[src/rtl/store_buffer.sv]
// ============================================================================
// store_buffer
//   Retires core stores into a small circular FIFO and drains them one entry
//   at a time to main memory over a req/ack handshake. Younger loads are
//   checked against the buffered entries so they observe stores that have
//   not yet reached memory.
//
//   Build option:
//     STORE_FWD_EN  defined   -> store-to-load data forwarding is present.
//                   undefined -> no forwarding; any address-word match on a
//                                buffered entry raises fwd_conflict so the
//                                core stalls until that entry drains.
// ============================================================================
module store_buffer #(
   parameter int DATA_WIDTH = 32,
   parameter int DEPTH      = 4
) (
   input  logic                     clk,
   input  logic                     rst_n,
   // store port from the core
   input  logic                     st_valid,
   output logic                     st_ready,
   input  logic [DATA_WIDTH-1:0]    st_addr,
   input  logic [DATA_WIDTH-1:0]    st_data,
   input  logic                     st_byte,
   // flush control
   input  logic                     flush,
   output logic                     flush_done,
   // load forwarding lookup
   input  logic [DATA_WIDTH-1:0]    ld_addr,
   input  logic                     ld_byte,
   output logic                     fwd_hit,
   output logic [DATA_WIDTH-1:0]    fwd_data,
   output logic                     fwd_conflict,
   // memory write port
   output logic                     mem_req,
   input  logic                     mem_ack,
   output logic [DATA_WIDTH-1:0]    mem_addr,
   output logic [DATA_WIDTH-1:0]    mem_wdata,
   output logic                     mem_byte,
   // occupancy
   output logic [$clog2(DEPTH):0]   count,
   output logic                     empty,
   output logic                     full
);

   localparam int PTR_W = $clog2(DEPTH);
   localparam int CNT_W = PTR_W + 1;

   typedef enum logic {
      S_RUN   = 1'b0,
      S_FLUSH = 1'b1
   } state_t;

   // ---------------------------------------------------------------------
   // Entry storage and queue bookkeeping
   // ---------------------------------------------------------------------
   logic [DATA_WIDTH-1:0] r_addr [DEPTH];
   logic [DATA_WIDTH-1:0] r_data [DEPTH];
   logic [DEPTH-1:0]      r_byte;
   logic [DEPTH-1:0]      r_valid;

   logic [PTR_W-1:0]      r_head;
   logic [PTR_W-1:0]      r_tail;
   logic [CNT_W-1:0]      r_count;
   logic                  r_empty;
   logic                  r_full;

   state_t                r_state;
   state_t                w_state_next;
   logic                  r_flush_done;
   logic                  w_flush_done_next;

   logic                  w_st_ready;
   logic                  w_push;
   logic                  w_pop;
   logic [CNT_W-1:0]      w_count_next;

   // Handshake qualifiers: a push needs a free slot and RUN; a pop needs a
   // live head entry, so an ack with no request is ignored.
   assign w_push = st_valid && w_st_ready;
   assign w_pop  = !r_empty && mem_ack;

   // Occupancy after this edge; shared by the flags and the flush FSM.
   always_comb begin
      // NOTE: every combinational output gets a default first so no path
      // through the block leaves it unassigned (which would infer a latch).
      w_count_next = r_count;
      unique case ({w_push, w_pop})
         2'b10:   w_count_next = r_count + CNT_W'(1);
         2'b01:   w_count_next = r_count - CNT_W'(1);
         default: w_count_next = r_count;
      endcase
   end

   // Entry payload write at the tail.
   // NOTE: the payload array is deliberately not reset; r_valid gates every
   // use of it, so clearing the data would only cost reset fan-out.
   always_ff @(posedge clk) begin
      if (w_push) begin
         r_addr[r_tail] <= st_addr;
         r_data[r_tail] <= st_data;
         r_byte[r_tail] <= st_byte;
      end
   end

   // Pointers, per-entry valid bits and registered occupancy flags.
   always_ff @(posedge clk) begin
      // NOTE: sequential state is updated with non-blocking assignments so
      // every flop samples pre-edge values regardless of statement order.
      if (!rst_n) begin
         r_head  <= '0;
         r_tail  <= '0;
         r_count <= '0;
         r_empty <= 1'b1;
         r_full  <= 1'b0;
         r_valid <= '0;
      end else begin
         if (w_push) begin
            r_tail          <= r_tail + PTR_W'(1);
            r_valid[r_tail] <= 1'b1;
         end
         if (w_pop) begin
            r_head          <= r_head + PTR_W'(1);
            r_valid[r_head] <= 1'b0;
         end
         r_count <= w_count_next;
         r_empty <= (w_count_next == '0);
         r_full  <= (w_count_next == CNT_W'(DEPTH));
      end
   end

   // ---------------------------------------------------------------------
   // Flush FSM
   // ---------------------------------------------------------------------

   // State register, plus the registered flush_done pulse.
   always_ff @(posedge clk) begin
      if (!rst_n) begin
         r_state      <= S_RUN;
         r_flush_done <= 1'b0;
      end else begin
         r_state      <= w_state_next;
         r_flush_done <= w_flush_done_next;
      end
   end

   // Next state: leave FLUSH on the edge the buffer is (or becomes) empty.
   always_comb begin
      w_state_next = r_state;
      unique case (r_state)
         S_RUN:   if (flush)               w_state_next = S_FLUSH;
         S_FLUSH: if (w_count_next == '0)  w_state_next = S_RUN;
         default:                          w_state_next = S_RUN;
      endcase
   end

   // State-dependent outputs: stores are refused while flushing.
   always_comb begin
      w_st_ready        = 1'b0;
      w_flush_done_next = 1'b0;
      unique case (r_state)
         S_RUN:   w_st_ready        = !r_full;
         S_FLUSH: w_flush_done_next = (w_count_next == '0);
         default: w_st_ready        = 1'b0;
      endcase
   end

   // ---------------------------------------------------------------------
   // Load forwarding
   // ---------------------------------------------------------------------
`ifdef STORE_FWD_EN
   logic                  w_fwd_hit;
   logic                  w_fwd_conflict;
   logic [DATA_WIDTH-1:0] w_fwd_data;

   // Walk entries youngest-first (tail-1 backwards). A byte entry in a
   // different lane than a byte load is transparent; the first entry that
   // decides the outcome stops the search.
   always_comb begin
      logic                  l_done;
      logic [PTR_W-1:0]      l_idx;
      logic [DATA_WIDTH-1:0] l_shift;
      w_fwd_hit      = 1'b0;
      w_fwd_conflict = 1'b0;
      w_fwd_data     = '0;
      l_done         = 1'b0;
      l_idx          = '0;
      l_shift        = '0;
      for (int k = 0; k < DEPTH; k++) begin
         l_idx = r_tail - PTR_W'(k) - PTR_W'(1);
         if (!l_done && r_valid[l_idx] &&
             (r_addr[l_idx][DATA_WIDTH-1:2] == ld_addr[DATA_WIDTH-1:2])) begin
            if (!r_byte[l_idx]) begin
               // word entry covers every lane
               w_fwd_hit = 1'b1;
               l_done    = 1'b1;
               if (ld_byte) begin
                  l_shift    = r_data[l_idx] >> {ld_addr[1:0], 3'b000};
                  w_fwd_data = {{(DATA_WIDTH-8){1'b0}}, l_shift[7:0]};
               end else begin
                  w_fwd_data = r_data[l_idx];
               end
            end else if (ld_byte) begin
               if (r_addr[l_idx][1:0] == ld_addr[1:0]) begin
                  w_fwd_hit  = 1'b1;
                  w_fwd_data = {{(DATA_WIDTH-8){1'b0}}, r_data[l_idx][7:0]};
                  l_done     = 1'b1;
               end
            end else begin
               // byte entry cannot supply a whole word
               w_fwd_conflict = 1'b1;
               l_done         = 1'b1;
            end
         end
      end
   end

   assign fwd_hit      = w_fwd_hit;
   assign fwd_conflict = w_fwd_conflict;
   assign fwd_data     = w_fwd_data;
`else
   logic w_fwd_conflict;
   logic w_unused_fwd;

   // Without forwarding, any live entry in the same word blocks the load.
   always_comb begin
      w_fwd_conflict = 1'b0;
      for (int k = 0; k < DEPTH; k++) begin
         if (r_valid[PTR_W'(k)] &&
             (r_addr[PTR_W'(k)][DATA_WIDTH-1:2] == ld_addr[DATA_WIDTH-1:2]))
            w_fwd_conflict = 1'b1;
      end
   end

   // Size and lane of the load do not matter when only stalling.
   assign w_unused_fwd = ^{ld_byte, ld_addr[1:0]};

   assign fwd_hit      = 1'b0;
   assign fwd_conflict = w_fwd_conflict;
   assign fwd_data     = '0;
`endif

   // ---------------------------------------------------------------------
   // Outputs
   // ---------------------------------------------------------------------
   assign st_ready   = w_st_ready;
   assign flush_done = r_flush_done;
   assign mem_req    = !r_empty;
   assign mem_addr   = r_addr[r_head];
   assign mem_wdata  = r_data[r_head];
   assign mem_byte   = r_byte[r_head];
   assign count      = r_count;
   assign empty      = r_empty;
   assign full       = r_full;

endmodule

[config.mk]
export PLATFORM = asap7
export DESIGN_NAME = store_buffer
export DESIGN_NICKNAME = d
export VERILOG_FILES = /design/src/rtl/store_buffer.sv
export SDC_FILE = /design/constraint.sdc
export NUM_CORES = 1
export LEC_CHECK = 0
export ABC_AREA = 1
export BUFFER_PORTS_ARGS = -buffer_cell BUFx2_ASAP7_75t_R
export CORE_MARGIN = 2
export CORE_UTILIZATION = 59
export CORNER = TC
export CTS_BUF_LIST = BUFx8_ASAP7_75t_R
export DETAILED_ROUTE_END_ITERATION = 7
export PLACE_DENSITY = 0.82
export SYNTH_ARGS = -nofsm -noshare
export SYNTH_HDL_FRONTEND = slang
export SYNTH_SLANG_ARGS = --single-unit
[constraint.sdc]
# times in ps, capacitances in fF
create_clock -name clk -period 330 [get_ports clk]
set_input_delay 66 -clock clk [delete_from_list [all_inputs] [get_ports clk]]
set_output_delay 66 -clock clk [all_outputs]
set_load 0.5 [all_outputs]
* Yosys cells after proc, flatten, opt, wreduce, memory -nomap -nowiden
Memories as Yosys holds them, arrays and structs flattened. A register that Yosys moved wholly into a read port is not among the register bits. Index checks and enable logic that the tools add are counted.
Word-level totals: register bits 19, memory bits (writable) 256, word-level logic and storage cells 61, memories 2
Cells by class: add/subtract/negate cells 4, order comparisons 4, equal/unequal tests 5, multiplexer cells 23, bitwise gates (word level) 4, reduce and logical (&&, ||, !) cells 10
Memory list:
- r_addr | words 4, bits a word 32, read ports 3, clocked after Yosys merged registers in 1, write ports 1, line 58 | logic [DATA_WIDTH-1:0] r_addr [DEPTH];
- r_data | words 4, bits a word 32, read ports 1, clocked after Yosys merged registers in 1, write ports 1, line 59 | logic [DATA_WIDTH-1:0] r_data [DEPTH];
Operators with widths (count):
- $eq 30x30->1 | 2
- $mux 4 | 3
- $mux 1 | 10
- $mux 2 | 4
- $logic_and 1x1->1 | 6
- $lt 2x3->1 const B | 2
- $pmux 3 s2 | 1
- $add 2x1->2 const B | 2
- $and 4x4->4 | 1
- $bwmux 4 | 1
- $demux 1 s2 | 2
- $ge 2x1->1 const B | 2
- $not 4->4 | 1
- $or 4x4->4 | 1
- $add 3x1->3 const B | 1
- $eq 3x3->1 const B | 1
- $logic_not 3->1 | 1
- $sub 3x1->3 const B | 1
- $bmux 1 s2 | 1
- $eq 2x1->1 const B | 1
- $eq 2x2->1 const B | 1
- $logic_not 1->1 | 2
- $pmux 1 s2 | 1
- $reduce_and 2->1 | 1
- $not 1->1 | 1

* Depth between registers and ports, before layout
Gate-level depths: netlist (run 1).
depth in word-level cells 9, mapped depth 10, mapped depth without buffers 10

* Worst setup path before layout (run 1)
OpenSTA, ideal clock, no wires.
path type reg2reg, start register r_state, end register r_flush_done (netlist: flush_done), setup time 16.9 ps, data arrival time 287.4 ps, data required time 313.1 ps, setup slack 25.6 ps, cell stages (with the launch flop) 11, path buffers 0, period minus slack after synthesis 304.4 ps, path through DFFHQNx1 AND2x2 AOI21x1 INVx1 FAx1 INVx1 OAI21x1 OAI21x1 NAND2x1 NOR2x1 AND2x2
Between the ends: cells in the longest elaborated chain, start to end 5
Ends and longest elaborated chain:
- start, declared | line 69 | state_t r_state;
- start signal, assigned | line 143 | r_state <= w_state_next;
- $mux 1 (*) | line 162 | unique case (r_state)
- via st_ready | line 22 | output logic st_ready,
- $logic_and 1x1->1 (*) | line 81 | assign w_push = st_valid && w_st_ready;
- $eq 2x1->1 / $eq 2x2->1 (equally long branches) | line 89 | unique case ({w_push, w_pop})
- $pmux 3 s2 (*) | line 89
- $logic_not 3->1 (*) | line 164 | S_FLUSH: w_flush_done_next = (w_count_next == '0);
- end signal, assigned | line 144 | r_flush_done <= w_flush_done_next;
- end, declared | line 71 | logic r_flush_done;
The timed path passes the listed nets; every way through them passes the cells marked *. A chain may end at the register's enable or synchronous reset.

==> flow_summary.yaml, run 1 <==
route:
  drtIter0Drc: 242
  ant_nets: 0
  viasPerCell: 7.41
  wl_per_cell_um: 2.39
  dr.pass1.iters: 4
  drc: 0
  vias: 13293
  routed_wl_um: 4290
die:
  coreArea_sq_um: 313
  dieArea_sq_um: 479
  die_w_um: 21.9
  row_count: 65
  chipHeight_um: 21.9
  start_util_pct: 60.3
  io_pins: 210
synthesis:
  synth_seq_cells: 275
  yosys.area_share.adder_pct: 0.108
  ys_top_cells_by_area: "DFFHQNx1 (43%), AO21x1 (18%), NAND2x1 (11%), OA21x2 (7.5%), NOR2x1 (7.1%)"
  synth_cells: 1450
  synthXorXnorAreaFrac_pct: 2.39
  async_flop_share_pct: 0
  synthFlopType: "DFFHQNx1"
  synthesis.area_sq_um: 189
  synth_compound_area_share_pct: 28.3
  synth_top_area_share_pct: 42.5
  synth.most_common_cell: "AO21x1"
  synth.avg_cell_area_sq_um: 0.130
  ys_seq_area_share_pct: 42.5
  synth_comb_area_leader: "compound AO/OA/AOI/OAI gates"
  yosys.area_share.simple_pct: 19.6
  synth_common_cells: "AO21x1 (390), DFFHQNx1 (275), NAND2x1 (242)"
  yosysUniqueCellTypes: 31
  yosysWarningCount: 1
  yosys.area.top_type: "DFFHQNx1"
place:
  detailed_place_hpwl_um: 2690
  port_buffers: 173
  postPlaceCellArea_sq_um: 198
  gp_congestion: 0.588
  place_inst: 1677
timing:
  tns_ps: -2252
  clock_skew_ps: 4.77
  final.min_clock_period_ps: 373
  timing.slew.headroom_pct: 43.6
  max_freq_ghz: 2.68
  setup_ws_ps: -43.0
  rsz0062_at_grt: "true"
  maxSlewViolCount: 0
  setup_viol: 65
  hold_violations: 0
  post-route-period-util_pct: 113
  worst_slew_pin_slew_ps: 181
min_path:
  hp-class: "in -> reg"
power_and_ir_drop:
  power_uw: 5230
  powerDensity_mw_per_mm2: 24200
  leakage_uw: 0.194
  peakVddDrop_mv: 5.60
clock_network:
  ctsHtreeMaxLevel: 2
  cts_hold_buf: 0
  clock_sinks: 275
  tritoncts: "built"
  cts_buffers: 34
  cts_root_buffer: "BUFx8"
  cts_max_path_buffers: 3
  insertion_delay_ps: 80
  clkTransAtPathRegs_ps: 15
cells_and_area:
  area_growth_pct: 14.7
  drive_gt1_share_pct: 29.6
  instances_no_fill: 1794
  multi_input_area_sq_um: 95.0
  num_antenna_cells: 0
  final_area_sq_um: 216
  fill_cells: 1550
  final_util_pct: 69.1
  nNetsFinal: 1744
  seqCellArea_sq_um: 80.2
grt:
  grt_start_max_net_pins: 81
  grt_pass1_vias: 11943
  gr-total-overflow: 0
  grt_pass1_wl_um: 6310
  grtUsageTotal_pct: 10.0
flow_run:
  drv_cap: 0
worst_setup_path:
  worstPathCellList: "INVx2 -> BUFx12f -> AO21x1 -> AO21x1 -> NAND2x1 -> BUFx3"
  crit_type: "reg -> out"
  cp_slowest_cell: "DFFHQNx2"
  cp-start-kind: "flip-flop"
  cpPeakStageDelay_ps: 71
  cp.required_ps: 264
  cp_max_fo: 36
  end_kind: "output port"
  crit_arrival_ps: 307
  crit_path_frequent_cell: "AO21x1"
  crit_buf_inv: 3
  cpLargestDelayFamily: "flip-flops"
run_status:
  status: "complete, but fails checks"
  violations: "negative setup slack"
## logic make-up after synthesis
logic type	count (synthesis)
AOI/OAI and AO/OA	567
and+or+nand+nor	416
xor gates and xnor gates	28
DFF	275
buffers and inverters	162
adders and majority gates	1
other	1
## per-layer routing
layer  GRT usage [%]  wire [um]
M7                 0          0
M3              18.2       1850
M2              22.9       1570
M6                 0          4
M4              3.95        571
M5              4.44        291
## final cells by class
type	count	area share [%]
Timing Repair inverter	1	0.0472
Timing Repair Buffer	255	11.9
Clock buffer	45	3.64
Sequential cell	275	37.1
Multi-Input combinational cell	1012	43.9
Inverter	28	0.627
Clock inverter	15	0.344
Tap cell	130	1.75
Tie cell	33	0.668
## cells in the final DEF (no fill, tap or decap), types with 5 or more instances in the layout
master / n
AO21x1: 390
DFFHQNx1: 273
NAND2x1: 242
NOR2x1: 152
BUFx2: 144
OA21x2: 139
BUFx3: 71
BUFx8: 46
INVx1: 34
TIELOx1: 33
XOR2x2: 23
BUFx6f: 17
AOI22x1: 13
AND3x1: 9
INVx2: 8
OAI21x1: 8
OA22x2: 8
BUFx12f: 8
AOI21x1: 6
BUFx16f: 5
## worst paths after layout
check / startpoint / to / slack (ps) / depth (start not counted)
worst min-delay path: flush / r_state$_SDFF_PN0_ / 9 / 3
worst max-delay path: flip-flop / mem_addr[4] / -43 / 6
worst min register to register: r_data[3][25]$_DFFE_PP_ / r_data[3][25]$_DFFE_PP_ / 65 / 2
worst max register to register: r_state$_SDFF_PN0_ / r_data[0][29]$_DFFE_PP_ / 7 / 7
## registers in the layout (all words and copies together), names as in the netlist, named ones only
name / cells
r_addr: 128
r_data: 128
r_byte: 4
count: 3
r_head: 2
r_tail: 2
r_valid: 2
empty: 1
flush_done: 1
full: 1
r_state: 1
## timing repair
action,CTS,global route
endpoints found under the setup margin,65,66
pin swaps,17,19
gates cloned,8,6
resized for setup,51,33
setup buffers,20,23
## metrics by stage
stage | worst slack (ps) | hold WS [ps]
detailed placement | 25.0 | 64.5
floorplan | 25.6 | 63.2
global placement | 25.4 | 64.6
CTS | -35.3 | 6.12
global route | -45.7 | 6.07
finish | -43.0 | 8.55
## power by group
part           total (uW)  switching [uW]  internal (uW)  leakage (uW)
Sequential           2240             379           1860        0.0623
Clock                 818             349            468        0.0113
Combinational        2170             864           1310         0.120
Total                5230            1590           3640         0.194
## worst min-delay path, delay by kind of cell
kind,cells,cell delay [ps]
AOI/OAI and AO/OA,2,20
buffers and inverters,1,16
(Power assumes the default switching activity.)
==> run 2: changes to the inputs <==
Settings changed: CELL_PAD_IN_SITES_DETAIL_PLACEMENT set to 0, CELL_PAD_IN_SITES_GLOBAL_PLACEMENT set to 1, CORE_UTILIZATION 59 to 47, PLACE_DENSITY 0.82 to 0.83, SETUP_SLACK_MARGIN set to 40.0.
==> flow_summary.yaml, run 2 (synthesis gave the netlist of run 1 again) <==
run_status:
  status: "complete, but fails checks"
  violations: "negative setup slack"
grt:
  grt_pass1_wl_um: 6710
  grt_pass1_vias: 12125
  grtUsageTotal_pct: 9.00
  grt_start_max_net_pins: 93
  gr-total-overflow: 0
place:
  postPlaceCellArea_sq_um: 199
  port_buffers: 173
  pre_cts_ws_ps: 18.0
  place_inst: 1691
  detailed_place_hpwl_um: 2770
  gp_congestion: 0.582
worst_setup_path:
  cpPeakStageDelay_ps: 72
  cp.required_ps: 264
  r2r_cells: 7
  r2r_slack_ps: 38
  crit_buf_inv: 4
  cp_max_fo: 19
  crit_arrival_ps: 309
  end_kind: "output port"
  crit_type: "reg -> out"
  cp_slowest_cell: "DFFHQNx3"
  cpLargestDelayFamily: "buffers and inverters"
  cp-start-kind: "flip-flop"
  cp.depth: 7
  r2r_start: "r_state$_SDFF_PN0_"
  worstPathCellList: "BUFx6f -> INVx8 -> BUFx12f -> AO21x1 -> AO21x1 -> NAND2x1 -> BUFx3"
  crit_end: "mem_addr[17]"
  r2r-end: "r_addr[0][13]$_DFFE_PP_"
  crit_path_frequent_cell: "AO21x1"
timing:
  post-route-period-util_pct: 114
  tns_ps: -2521
  clock_skew_ps: 4.85
  maxSlewViolCount: 0
  rsz0062_at_grt: "true"
  max_freq_ghz: 2.67
  hold_violations: 0
  setup_viol: 65
  worst_slew_pin_slew_ps: 155
  setup_ws_ps: -44.8
  final.min_clock_period_ps: 375
  timing.slew.headroom_pct: 51.6
cells_and_area:
  fill_cells: 2143
  area_growth_pct: 15.0
  instances_no_fill: 1806
  num_antenna_cells: 0
  reg_top3: "r_addr: 128 flops, r_data: 128 flops, r_byte: 4 flops"
  seqCellArea_sq_um: 80.2
  drive_gt1_share_pct: 29.3
  multi_input_area_sq_um: 95.2
  final_cell_mix: "AO21x1 (390), DFFHQNx1 (273), NAND2x1 (239)"
  nNetsFinal: 1743
  layout_commonest_cell: "AO21x1"
  final_area_sq_um: 217
die:
  chipHeight_um: 24.0
  coreArea_sq_um: 393
  dieArea_sq_um: 577
  row_count: 73
  io_pins: 210
  start_util_pct: 48.0
  die_w_um: 24.0
flow_run:
  drv_cap: 0
route:
  dr.pass1.iters: 4
  ant_nets: 0
  drc: 0
  routed_wl_um: 4520
  viasPerCell: 7.32
  drtIter0Drc: 231
  wl_per_cell_um: 2.50
  vias: 13214
clock_network:
  tritoncts: "built"
  clkTransAtPathRegs_ps: 14
  insertion_delay_ps: 81
  cts_root_buffer: "BUFx8"
  cts_buffers: 36
  clock_sinks: 275
  cts_max_path_buffers: 3
  cts_hold_buf: 0
  ctsHtreeMaxLevel: 2
power_and_ir_drop:
  peakVddDrop_mv: 6.52
  powerDensity_mw_per_mm2: 24000
  leakage_uw: 0.196
min_path:
  hp-class: "in -> reg"
## run 2: cell type report
cell class | count | share of cell area (%)
clock buffers | 41 | 3.31
clock inverters | 18 | 0.376
inverters | 28 | 0.632
multi-input cells | 1012 | 43.9
flip-flops and latches | 275 | 37.0
well taps | 146 | 1.96
tie cells | 33 | 0.666
repair buffers | 252 | 12.1
repair inverters | 1 | 0.0672
## run 2: report_power, final
part,internal (uW),switching (uW),total (uW),leakage [uW]
logic,1320,864,2180,0.123
clock network,429,348,777,0.0103
registers,1860,383,2250,0.0623
total,3610,1590,5210,0.196
## run 2: what timing repair did
item | 4_1_cts | 5_1_grt
setup endpoints to repair | 68 | 140
setup buffers | 23 | 16
resized for setup | 78 | 36
gates cloned | 14 | 3
pin swaps | 32 | 21
## run 2: through the flow
stage / power (uW) / util (%) / hold slack (ps)
after CTS: 5160 / 54.4 / 2.18
after global routing: 5390 / 55.2 / 3.27
after detailed placement: 4240 / 50.7 / 64.5
final: 5210 / 55.2 / 7.45
after global placement: 4220 / 50.7 / 64.6
after floorplan: 3860 / - / 63.2
## run 2: worst min-delay path, cell delays in order
cell	delay, ps
BUFx2	16
OAI21x1	11
AOI21x1	8
## run 2: layer usage
| layer | vias up | wire length, um | track usage [%] |
|---|---|---|---|
| M4 | 182 | 500 | 3.82 |
| M5 | 0 | 306 | 3.92 |
| M6 | 0 | 0 | 0 |
| M7 | - | 0 | 0 |
| M3 | 726 | 1980 | 16.6 |
| M2 | 7147 | 1740 | 20.0 |
| M1 | 5159 | - | - |
## run 2: worst min-delay path by stage
stage                            start                      end  slack (ps)  cells past startpoint
2_1_floorplan   r_addr[3][0]$_DFFE_PP_   r_addr[3][0]$_DFFE_PP_          63                      2
4_1_cts                          flush       r_state$_SDFF_PN0_           2                      3
6_report                         flush       r_state$_SDFF_PN0_           7                      3
3_5_place_dp   r_addr[3][22]$_DFFE_PP_  r_addr[3][22]$_DFFE_PP_          65                      2
5_1_grt                          flush       r_state$_SDFF_PN0_           3                      3
3_3_place_gp   r_addr[3][19]$_DFFE_PP_  r_addr[3][19]$_DFFE_PP_          65                      2
